[src/rtl/attitude_pkg.sv]
// Shared widths, signed range helpers and sweep FSM encoding
// for the multi-axis attitude integrator.
package attitude_pkg;

  localparam int DEF_N_AXES   = 3;
  localparam int DEF_RATE_W   = 8;
  localparam int DEF_ANGLE_W  = 16;
  localparam int DEF_TICK_DIV = 1000000;
  localparam int DEF_SATURATE = 1;
  localparam int DEF_LED_W    = 8;

  localparam logic [1:0] S_IDLE = 2'd0;
  localparam logic [1:0] S_ACC  = 2'd1;
  localparam logic [1:0] S_DONE = 2'd2;

  function automatic logic signed [63:0] smax(input int w);
    return (64'sd1 <<< (w - 1)) - 64'sd1;
  endfunction

  function automatic logic signed [63:0] smin(input int w);
    return -(64'sd1 <<< (w - 1));
  endfunction

endpackage

[src/rtl/tick_prescaler.sv]
// Free-running divider: one-cycle tick every DIV clocks,
// first tick DIV cycles after reset release.
module tick_prescaler #(
  parameter int DIV = 1000000
) (
  input  logic clk,
  input  logic reset_p,
  output logic tick
);

  localparam int CW = (DIV > 1) ? $clog2(DIV) : 1;
  localparam logic [CW-1:0] LAST = CW'(DIV - 1);

  logic [CW-1:0] count;

  assign tick = (count == LAST);

  always_ff @(posedge clk or posedge reset_p) begin
    if (reset_p)
      count <= '0;
    else if (tick)
      count <= '0;
    else
      count <= count + 1'b1;
  end

endmodule

[src/rtl/attitude_integrator.sv]
// Multi-axis rate-to-angle integrator: one shared adder walks
// the axes once per tick, wrapping or saturating each angle.
module attitude_integrator
  import attitude_pkg::*;
#(
  parameter int N_AXES   = DEF_N_AXES,
  parameter int RATE_W   = DEF_RATE_W,
  parameter int ANGLE_W  = DEF_ANGLE_W,
  parameter int TICK_DIV = DEF_TICK_DIV,
  parameter int SATURATE = DEF_SATURATE,
  parameter int LED_W    = DEF_LED_W
) (
  input  logic                        clk,
  input  logic                        reset_p,
  input  logic [N_AXES*RATE_W-1:0]    rate_in,
  input  logic                        rate_valid,
  input  logic [N_AXES-1:0]           zero_req,
  input  logic [2:0]                  led_sel,
  output logic [N_AXES*ANGLE_W-1:0]   angle_out,
  output logic                        angle_valid,
  output logic [N_AXES-1:0]           ovf,
  output logic                        busy,
  output logic [LED_W-1:0]            led
);

  localparam int KW = (N_AXES > 1) ? $clog2(N_AXES) : 1;
  localparam logic [KW-1:0] KLAST = KW'(N_AXES - 1);
  localparam logic signed [ANGLE_W-1:0] AMAX = ANGLE_W'(smax(ANGLE_W));
  localparam logic signed [ANGLE_W-1:0] AMIN = ANGLE_W'(smin(ANGLE_W));

  logic tick;

  tick_prescaler #(.DIV(TICK_DIV)) u_tick (
    .clk     (clk),
    .reset_p (reset_p),
    .tick    (tick)
  );

  logic signed [RATE_W-1:0]  rate_q [N_AXES];
  logic signed [RATE_W-1:0]  snap   [N_AXES];
  logic signed [ANGLE_W-1:0] angle  [N_AXES];
  logic [1:0]                state;
  logic [KW-1:0]             k;

  logic signed [ANGLE_W:0]   sum;
  logic signed [ANGLE_W-1:0] next_angle;
  logic                      over;
  logic signed [ANGLE_W-1:0] sel_angle;

  always_ff @(posedge clk or posedge reset_p) begin
    if (reset_p) begin
      for (int i = 0; i < N_AXES; i++) rate_q[i] <= '0;
    end else if (rate_valid) begin
      for (int i = 0; i < N_AXES; i++)
        rate_q[i] <= rate_in[i*RATE_W +: RATE_W];
    end
  end

  // Add one bit of headroom; differing top bits mean overflow.
  always_comb begin
    sum  = (ANGLE_W+1)'(angle[k]) + (ANGLE_W+1)'(snap[k]);
    over = sum[ANGLE_W] ^ sum[ANGLE_W-1];
    next_angle = sum[ANGLE_W-1:0];
    if (over && (SATURATE != 0))
      next_angle = sum[ANGLE_W] ? AMIN : AMAX;
  end

  always_ff @(posedge clk or posedge reset_p) begin
    if (reset_p) begin
      state       <= S_IDLE;
      k           <= '0;
      busy        <= 1'b0;
      angle_valid <= 1'b0;
      for (int i = 0; i < N_AXES; i++) snap[i] <= '0;
    end else begin
      angle_valid <= 1'b0;
      unique case (state)
        S_IDLE: begin
          if (tick) begin
            for (int i = 0; i < N_AXES; i++) snap[i] <= rate_q[i];
            k     <= '0;
            busy  <= 1'b1;
            state <= S_ACC;
          end
        end
        S_ACC: begin
          if (k == KLAST) begin
            k           <= '0;
            busy        <= 1'b0;
            angle_valid <= 1'b1;
            state       <= S_DONE;
          end else begin
            k <= k + 1'b1;
          end
        end
        S_DONE:  state <= S_IDLE;
        default: state <= S_IDLE;
      endcase
    end
  end

  // A clear request outranks the sweep write to the same axis.
  always_ff @(posedge clk or posedge reset_p) begin
    if (reset_p) begin
      for (int i = 0; i < N_AXES; i++) angle[i] <= '0;
      ovf <= '0;
    end else begin
      for (int i = 0; i < N_AXES; i++) begin
        if (zero_req[i]) begin
          angle[i] <= '0;
          ovf[i]   <= 1'b0;
        end else if (state == S_ACC && k == KW'(i)) begin
          angle[i] <= next_angle;
          if (over) ovf[i] <= 1'b1;
        end
      end
    end
  end

  always_comb begin
    sel_angle = '0;
    for (int i = 0; i < N_AXES; i++)
      if (led_sel == 3'(i)) sel_angle = angle[i];
  end

  always_ff @(posedge clk or posedge reset_p) begin
    if (reset_p)
      led <= '0;
    else
      led <= sel_angle[ANGLE_W-1 -: LED_W];
  end

  always_comb begin
    angle_out = '0;
    for (int i = 0; i < N_AXES; i++)
      angle_out[i*ANGLE_W +: ANGLE_W] = angle[i];
  end

endmodule
[config.mk]
export PLATFORM = ihp-sg13g2
export DESIGN_NAME = attitude_integrator
export DESIGN_NICKNAME = d
export VERILOG_FILES = /design/src/rtl/attitude_pkg.sv /design/src/rtl/tick_prescaler.sv /design/src/rtl/attitude_integrator.sv
export SDC_FILE = /design/constraint.sdc
export NUM_CORES = 1
export LEC_CHECK = 0
export BUFFER_PORTS_ARGS = -buffer_cell sg13g2_buf_2
export CAP_MARGIN = 20
export CORE_UTILIZATION = 43
export CTS_CLUSTER_DIAMETER = 60
export DETAILED_ROUTE_END_ITERATION = 12
export GPL_TIMING_DRIVEN = 0
export PLACE_DENSITY = 0.71
export SLEW_MARGIN = 30
export SYNTH_ARGS = -nofsm -noshare
export SYNTH_HDL_FRONTEND = slang
export SYNTH_SLANG_ARGS = --single-unit
[constraint.sdc]
create_clock -name clk -period 4 [get_ports clk]
set_input_delay 0.8 -clock clk [delete_from_list [all_inputs] [get_ports clk]]
set_output_delay 0.8 -clock clk [all_outputs]
set_load 0.05 [all_outputs]
==> results of run 1 <==
final timing paths:
kind / to / start / slack (ns) / cells after the start
max in group asynchronous: angle_out[0] / reset_p / 2.33 / 6
min: u_tick.count[3] / u_tick.count[3] / 0.28 / 1
min in group asynchronous: angle_out[47] / reset_p / 1.04 / 4
max reg2reg: ovf[2] / k[0] / 0.83 / 16
max: ovf[2] / k[0] / 0.83 / 16
min reg2reg: u_tick.count[3] / u_tick.count[3] / 0.28 / 1
critical path, cell delays in order, from the launching register on:
cell	delay (ns)
dfrbpq_1	0.19
buf_8	0.09
buf_4	0.11
buf_1	0.30
buf_4	0.22
buf_1	0.25
mux2_1	0.17
a22oi_1	0.07
buf_1	0.11
buf_1	0.15
nor4_2	0.36
nand2_1	0.14
a21oi_2	0.19
buf_8	0.13
buf_1	0.25
o21ai_1	0.19
a21oi_1	0.10
stage by stage:
stage                     instance area, um2  instances  utilization [%]
final                                  16030        942            52.77
after global routing                   16030        942            52.77
after CTS                              16030        942            52.77
after detailed placement               14500        888            47.72
after global placement                 14040        825            46.22
after floorplan                        13230        736                -
state kept, by name, summed over array words and instances (netlist names):
register	flops
rate_q	24
u_tick.count	20
k	2
led	8
snap	24
busy	1
ovf	3
state	2
angle_out	48
angle_valid	1
cells in the mapped netlist (all sizes together):
master and instances:
nand4 10, and2 15, nand2b 9, and4 2
nor2 39, a22oi 53, nor3 17, nand2 36
or3 6, nand3b 2, xnor2 21, nand3 19
buf 63, nor4 10, dfrbpq 133, and3 9
xor2 12, o21ai 64, a221oi 14, inv 23
or2 8, a21oi 53, or4 3, mux2 81
nor2b 20, a21o 14
metal layers:
layer	share of wire, %	up-vias
Metal1	-	3167
Metal2	49	2969
Metal3	45	257
Metal4	5.8	4
Metal5	0.065	-
power by group through the flow:
stage                     logic [mW]  registers [mW]  clock network (mW)
after floorplan               0.0379            1.85                   0
after global placement        0.0563            1.85                   0
after detailed placement      0.0662            1.84                   0
after CTS                     0.0667            1.83                1.69
after global routing          0.0727            1.83                1.76
final                         0.0663            1.83                1.67
logic make-up after synthesis:
kind of cell | synth area share (%)
XOR/XNOR | 3.620
AO/OA/AOI/OAI | 15.41
AND/OR/NAND/NOR | 14.16
flip-flops | 49.24
multiplexers | 11.11
buffers and inverters | 6.458
area by class of cell:
class | count | area share, %
flip-flops and latches | 133 | 40.65
multi-input cells | 517 | 36.58
clock buffers | 49 | 9.383
repair buffers | 152 | 7.889
plain buffers | 63 | 4.539
inverters | 23 | 0.7923
clock inverters | 5 | 0.1698
==> results.toml, run 1 <==
[final_layout]
diodes = 0
multi_input_area_mm2 = 0.005864
drive_above_1_share_pct = 19.32
mostFrequentLayoutCells = "dfrbpq_1 (133), buf_2 (105), buf_1 (94)"
syn_to_final_growth_pct = 21.13
ff_latch_area_mm2 = 0.006516
fillCellCount = 1647
final_common_cell = "dfrbpq_1"
fin_nets = 972

[status]
status = "complete, but fails checks"
violations = "fanout limit"

[sta]
worstMarginPinSlew_ns = 0.6085
rsz0062_at_grt = "no"
tns_ns = 0
min_period_ns = 3.166
relSlewSlack_pct = 75.73
finalCritPeriodShare_pct = 79.15
clock.fmax_mhz = 315.8
setup_violations = 0
finalClockSkew_ns = 0.01731
drv_fanout = 1
finalWorstSetupSlack_ns = 0.8338
drv_slew = 0
whs_ns = 0.2811
hold_violations = 0

[grt]
grtUsagemetal3_pct = 14.98
grt.metal4_usage_pct = 0.4403
top_usage_layer = "Metal2"
metal2_usage_pct = 23.02
grt_start_max_net_pins = 17
grt_util_all_layers_pct = 9.384
first_global_vias = 6461
antenna_found_initial = 0
grt-ovfl-total = 0
grt_pass1_wl_um = 46550

[synth]
yosys-top-cells-area = "dfrbpq_1 (49%), mux2_1 (11%), o21ai_1 (4.4%), a22oi_1 (4.3%), a21oi_1 (3.4%)"
avgSynthCellArea_um2 = 17.98
synth.cell_area_mm2 = 0.01323
ys_ff_latch = 133
syn_nets = 769
synth_warnings = 1
synthCells = 736
synth_cell_types = 37
synth_top_area_share_pct = 49.24
synth_top_cell_by_area = "dfrbpq_1"
seq_area_frac_synth_pct = 49.24

[power]
finalPower_mw = 3.563
power_switching_mw = 0.5285
peakVddDrop_uv = 12740
powerDensity_mw_per_mm2 = 222.3
swShare_pct = 14.83
p_int_mw = 3.034
p_seq_share_pct = 51.3
power.leakage_nw = 1014
clkPwrFrac_pct = 46.9
combPwrFrac_pct = 1.9

[routing]
drcViolationCount = 0
wl_metal3_um = 13790
drt_wl_total_um = 30760
first_iter_violations = 454
ant_nets = 0
wl_metal4_um = 1788
via_per_inst = 6.791
drt_first_pass_iters = 5
metal2_length_um = 15150
wl_per_cell_um = 32.65
num_vias = 6397

[clock_tree]
tritoncts = "built"
postCtsSetupBuffers = 0
clk_latency_ns = 0.38
clock_tree.buffer_depth = 3
clk_pin_slew_ns = 0.03
cts_buffers = 49
ctsHoldBuffers = 0
cts_root_buf = "buf_8"
htree_levels = 5
cts_sinks = 133
cts_resized = 0

[floorplan]
rows = 46
num_tap_cells = 0
initial_core_util_pct = 43.56
coreArea_mm2 = 0.03038
boundaryPins = 94
fp.dieH_um = 210.4
fp.dieArea_mm2 = 0.04428
die_x_um = 210.4

[placed_design]
io_buffer_count = 89
dp_hpwl_um = 23610
pre_cts_ws_ns = 0.8783
gp_congestion = 0.5106

[setup_path]
critPathKind = "reg -> reg"
worst_ep_required_time_ns = 4.24
arrival_ns = 3.41
start_kind = "flip-flop"
end_kind = "flip-flop"
crit_path_max_fanout = 8

[run]
max_cap_viol_count = 0

[worst_hold_path]
hold_path_class = "reg -> reg"
Power figures use the tool's default switching activity.
==> inputs of run 2 (changes only) <==
--- a/config.mk
+++ b/config.mk
@@ -5,13 +5,14 @@
 export SDC_FILE = /design/constraint.sdc
 export NUM_CORES = 1
 export LEC_CHECK = 0
+export ABC_AREA = 1
 export BUFFER_PORTS_ARGS = -buffer_cell sg13g2_buf_2
 export CAP_MARGIN = 20
 export CORE_UTILIZATION = 43
 export CTS_CLUSTER_DIAMETER = 60
 export DETAILED_ROUTE_END_ITERATION = 12
 export GPL_TIMING_DRIVEN = 0
-export PLACE_DENSITY = 0.71
+export PLACE_DENSITY = 0.72
 export SLEW_MARGIN = 30
 export SYNTH_ARGS = -nofsm -noshare
 export SYNTH_HDL_FRONTEND = slang
==> constraint.sdc (replaced) <==
create_clock -name clk -period 3 [get_ports clk]
set_input_delay 0.6 -clock clk [delete_from_list [all_inputs] [get_ports clk]]
set_output_delay 0.6 -clock clk [all_outputs]
set_load 0.05 [all_outputs]
==> results.toml, run 2 <==
[grt]
grt_util_all_layers_pct = 8.127
grt-ovfl-total = 0
first_global_vias = 5840
grt_start_max_net_pins = 17
antenna_found_initial = 0
grt_pass1_wl_um = 38400

[clock_tree]
htree_levels = 5
clk_pin_slew_ns = 0.03
clock_tree.buffer_depth = 3
cts_sinks = 133
tritoncts = "built"
cts_root_buf = "buf_8"
cts_buffers = 49
clk_latency_ns = 0.37

[setup_path]
critical-path-top-delay-family = "simple AND/OR/NAND/NOR gates"
cpPeakStageDelay_ns = 0.21
cp_num_buf_inv = 9
start_kind = "flip-flop"
crit_path_max_fanout = 8
crit_top_cell = "nand2_2"
end_kind = "flip-flop"
slowest_stage = "dfrbpq_2"
arrival_ns = 3.01
worst_ep_required_time_ns = 3.25
critPathKind = "reg -> reg"

[synth]
syn_nets = 803
synth-main-ff-cell = "dfrbpq_1"
yosys-top-cells-area = "dfrbpq_1 (53%), nand2_1 (13%), nand2_2 (8.7%), o21ai_1 (4.3%), mux2_1 (2.7%)"
seq_area_frac_synth_pct = 53.02
synth.cell_area_mm2 = 0.01229
ys_top_cells_by_count = "nand2_1 (216), dfrbpq_1 (133), nand2_2 (98)"
synth_cell_types = 30
synth_top_cell_by_area = "dfrbpq_1"
yosysMostFrequentCell = "nand2_1"
synthCells = 770
synth_warnings = 1
avgSynthCellArea_um2 = 15.96
synth_top_area_share_pct = 53.02
ys_ff_latch = 133

[placed_design]
place_area_mm2 = 0.01351
io_buffer_count = 92
gp_congestion = 0.5098
dp_hpwl_um = 19060

[routing]
first_iter_violations = 270
via_per_inst = 5.588
wl_metal4_um = 630
drcViolationCount = 0
metal2_length_um = 13070
drt_wl_total_um = 24800
wl_metal3_um = 11100
drt_first_pass_iters = 4
ant_nets = 0
wl_per_cell_um = 25.57
num_vias = 5420

[final_layout]
final_common_cell = "nand2_1"
drive_above_1_share_pct = 27.73
diodes = 0
fin_area_mm2 = 0.01508
mostFrequentLayoutCells = "nand2_1 (216), dfrbpq_1 (132), buf_2 (104)"
fin_nets = 1000
largest_register_ffs = 48
syn_to_final_growth_pct = 22.71
utilization_pct = 53.81

[sta]
relSlewSlack_pct = 76.17
clock.fmax_mhz = 361.3
finalClockSkew_ns = 0.005705
min_period_ns = 2.768
worstMarginPinSlew_ns = 0.5975
whs_ns = 0.2737
drv_slew = 0
hold_violations = 0
finalCritPeriodShare_pct = 92.25
setup_violations = 0
drv_fanout = 1

[run]
max_cap_viol_count = 0

[floorplan]
boundaryPins = 94
initial_core_util_pct = 43.86
fp.dieArea_mm2 = 0.04164
die_x_um = 204.1
fp.dieH_um = 204.1
num_tap_cells = 0
coreArea_mm2 = 0.02802
rows = 44

[status]
violations = "fanout limit"
status = "complete, but fails checks"

[worst_hold_path]
hold_path_class = "reg -> reg"

[power]
power.leakage_nw = 916.8
finalPower_mw = 4.744
peakVddDrop_uv = 5917
powerDensity_mw_per_mm2 = 314.6
## run 2: per-stage QoR
step | setup WS, ns | instances | setup TNS [ns]
2_1_floorplan | 0.9088 | 770 | 0
3_3_place_gp | 0.4578 | 862 | 0
3_5_place_dp | -0.2086 | 915 | -4.881
4_1_cts | 0.01354 | 970 | 0
5_1_grt | -0.0003171 | 970 | -0.0003171
6_report | 0.2325 | 970 | 0
## run 2: logic make-up (layout without fill, tap and decap cells)
logic type	count (synthesis)	in the layout	synth area share, %
compound gates	82	82	6.328
xor+xnor	33	33	3.898
buf+inv	93	293	5.729
flops	133	133	53.02
mux	18	18	2.658
simple gates	411	411	28.36
## run 2: worst reg2reg max path, stage by stage, from the launching register on
cell,delay (ns)
dfrbpq_2,0.21
buf_8,0.08
buf_2,0.14
buf_4,0.14
buf_4,0.13
mux2_1,0.18
a22oi_1,0.11
buf_2,0.12
buf_2,0.12
nor2_1,0.08
nor2b_1,0.10
nand4_1,0.14
nand2_2,0.07
nand3_1,0.09
nand2_2,0.06
nand3_1,0.11
nand2_2,0.07
nand2_2,0.07
nand3_1,0.07
buf_8,0.09
buf_8,0.07
buf_2,0.13
nand2_1,0.09
nand2_2,0.07
nand2_2,0.06
nand2_2,0.04
## run 2: cell type report
type / count / area (um2)
Clock buffer: 49 / 1504
Multi-Input combinational cell: 544 / 5069
Fill cell: 1552 / 12940
Inverter: 61 / 348.4
Buffer: 32 / 362.9
Clock inverter: 5 / 27.22
Timing Repair Buffer: 146 / 1250
Sequential cell: 133 / 6517
## run 2: worst paths after layout
path	from	end	slack [ns]	cells after the start
max	k[0]	angle_out[1]	0.23	25
min reg2reg	u_tick.count[3]	u_tick.count[3]	0.27	1
min in group asynchronous	reset_p	u_tick.count[15]	0.63	3
max in group asynchronous	reset_p	led[2]	1.79	5
min	u_tick.count[3]	u_tick.count[3]	0.27	1
max reg2reg	k[0]	angle_out[1]	0.23	25
## run 2: repair_timing
action	CTS	global route
setup buffers	1	0
resized for setup	4	7
cloned	0	0
hold buffers	0	0
pin swaps	1	1
setup endpoints to repair	27	38
## run 2: layer usage
metal	vias to the layer above	share of wire, %	global-route usage (%)
Metal1	2950	-	-
Metal2	2388	53	20.04
Metal3	82	45	13.09
Metal4	0	2.5	0.1285
Metal5	-	0	0
## run 2: power by group
group,internal (mW),switching [mW]
Sequential,2.42,0.00425
Combinational,0.0276,0.0654
Clock,1.58,0.640
==> inputs of run 3 (changes only) <==
--- a/config.mk
+++ b/config.mk
@@ -6,13 +6,13 @@
 export NUM_CORES = 1
 export LEC_CHECK = 0
 export ABC_AREA = 1
-export BUFFER_PORTS_ARGS = -buffer_cell sg13g2_buf_2
 export CAP_MARGIN = 20
 export CORE_UTILIZATION = 43
 export CTS_CLUSTER_DIAMETER = 60
 export DETAILED_ROUTE_END_ITERATION = 12
+export DONT_BUFFER_PORTS = 1
 export GPL_TIMING_DRIVEN = 0
-export PLACE_DENSITY = 0.72
+export PLACE_DENSITY = 0.68
 export SLEW_MARGIN = 30
 export SYNTH_ARGS = -nofsm -noshare
 export SYNTH_HDL_FRONTEND = slang
==> results.toml, run 3 (same netlist as run 2, synthesis figures left out) <==
[setup_path]
r2r-start = "k[1]"
slowest_stage = "dfrbpq_1"
crit_path_max_fanout = 8
r2r_setup_slack_ns = 0.26
crit_end = "angle_out[40]"
crit_top_cell = "nand2_2"
startpoint = "k[1]"
critPathKind = "reg -> reg"
cpPeakStageDelay_ns = 0.26
start_kind = "flip-flop"
end_kind = "flip-flop"
cp_num_buf_inv = 10
arrival_ns = 2.99
critical-path-top-delay-family = "simple AND/OR/NAND/NOR gates"
worst_ep_required_time_ns = 3.25
ff2ff_path_depth = 26
worstReg2RegEnd = "angle_out[40]"
critical_path_depth = 26

[sta]
setup_violations = 0
drv_fanout = 2
min_period_ns = 2.740
whs_ns = 0.2733
drv_slew = 0
relSlewSlack_pct = 75.64
clock.fmax_mhz = 364.9
rsz0062_at_grt = "no"
finalCritPeriodShare_pct = 91.35
finalClockSkew_ns = 0.006149
hold_violations = 0
worstMarginPinSlew_ns = 0.6108

[clock_tree]
cts_sinks = 133
clock_tree.buffer_depth = 3
clk_latency_ns = 0.37
clk_pin_slew_ns = 0.02
htree_levels = 5
cts_root_buf = "buf_8"
tritoncts = "built"
cts_buffers = 49

[routing]
drt_first_pass_iters = 4
first_iter_violations = 271
drt_wl_total_um = 24700
wl_per_cell_um = 28.19
ant_nets = 0
num_vias = 5217
drcViolationCount = 0
via_per_inst = 5.955

[placed_design]
dp.cells = 821
place_area_mm2 = 0.01266
io_buffer_count = 0
dp_hpwl_um = 19000
gp_congestion = 0.5074

[power]
power.leakage_nw = 950.0
peakVddDrop_uv = 10260
powerDensity_mw_per_mm2 = 333.2

[grt]
grt_util_all_layers_pct = 8.195
grt.metal4_usage_pct = 0.03212
grt_start_max_net_pins = 17
metal2_usage_pct = 20.16
top_usage_layer = "Metal2"
grt-ovfl-total = 0
grt_pass1_wl_um = 38340
first_global_vias = 5458
grtUsagemetal3_pct = 13.31
antenna_found_initial = 0

[final_layout]
fillCellCount = 1614
mostFrequentLayoutCells = "nand2_1 (216), dfrbpq_1 (132), nand2_2 (98)"
syn_to_final_growth_pct = 15.80
fin_nets = 906
largest_register_ffs = 48
utilization_pct = 50.78
drive_above_1_share_pct = 20.21
diodes = 0
final_common_cell = "nand2_1"
finalNonFillerCells = 876
fin_area_mm2 = 0.01423

[floorplan]
coreArea_mm2 = 0.02802
fp.dieH_um = 204.1
rows = 44
num_tap_cells = 0
initial_core_util_pct = 43.86
boundaryPins = 94
die_x_um = 204.1
fp.dieArea_mm2 = 0.04164

[worst_hold_path]
hold_path_class = "reg -> reg"

[status]
status = "complete, but fails checks"
violations = "fanout limit"

[run]
max_cap_viol_count = 0
## run 3: cell types whose count changed in the layout (fill, tap and decap cells not counted)
cell / before / now
buf_2: 104 / 12
buf_1: 65 / 63
## run 3: layout make-up
| cell class | instances | area (um2) | share of cell area, % |
|---|---|---|---|
| Sequential cell | 133 | 6517 | 45.80 |
| Multi-Input combinational cell | 544 | 5069 | 35.62 |
| Clock buffer | 49 | 1504 | 10.57 |
| Timing Repair Buffer | 52 | 401.0 | 2.818 |
| Buffer | 32 | 362.9 | 2.550 |
| Inverter | 61 | 348.4 | 2.448 |
| Clock inverter | 5 | 27.22 | 0.1913 |
## run 3: stage by stage
stage | TNS (ns) | total power [mW] | setup WS, ns
after global placement | 0 | 2.519 | 0.5501
after CTS | 0 | 4.761 | 0.005304
after detailed placement | -6.124 | 2.525 | -0.2416
final | 0 | 4.742 | 0.2596
after global routing | 0 | 4.861 | 0.03032
after floorplan | 0 | 2.496 | 0.9088
## run 3: where the power goes
| group | internal, mW | total [mW] | switching [mW] |
|---|---|---|---|
| combinational | 0.0172 | 0.0788 | 0.0615 |
| clock | 1.58 | 2.24 | 0.653 |
| sequential | 2.42 | 2.43 | 0.00384 |
## run 3: what timing repair did
| item | in CTS | in global routing |
|---|---|---|
| setup buffers | 1 | 0 |
| hold buffers | 0 | 0 |
| pin swaps | 1 | 1 |
| gates resized for setup | 4 | 7 |
| cloned | 0 | 0 |
| setup endpoints to repair | 29 | 35 |
## run 3: worst min-delay path by stage
stage | depth (start not counted) | startpoint | slack (ns) | to
after floorplan | 1 | u_tick.count[3] | 0.26 | u_tick.count[3]
after global placement | 1 | u_tick.count[3] | 0.27 | u_tick.count[3]
after detailed placement | 1 | u_tick.count[3] | 0.27 | u_tick.count[3]
after CTS | 1 | u_tick.count[3] | 0.28 | u_tick.count[3]
after global routing | 1 | u_tick.count[10] | 0.29 | u_tick.count[10]
final | 1 | u_tick.count[3] | 0.27 | u_tick.count[3]
## run 3: layer usage
layer / up-vias / wire (um) / share of wire (%)
Metal5: - / 0 / 0
Metal4: 0 / 415 / 1.7
Metal1: 2757 / - / -
Metal2: 2389 / 13090 / 53
Metal3: 71 / 11190 / 45
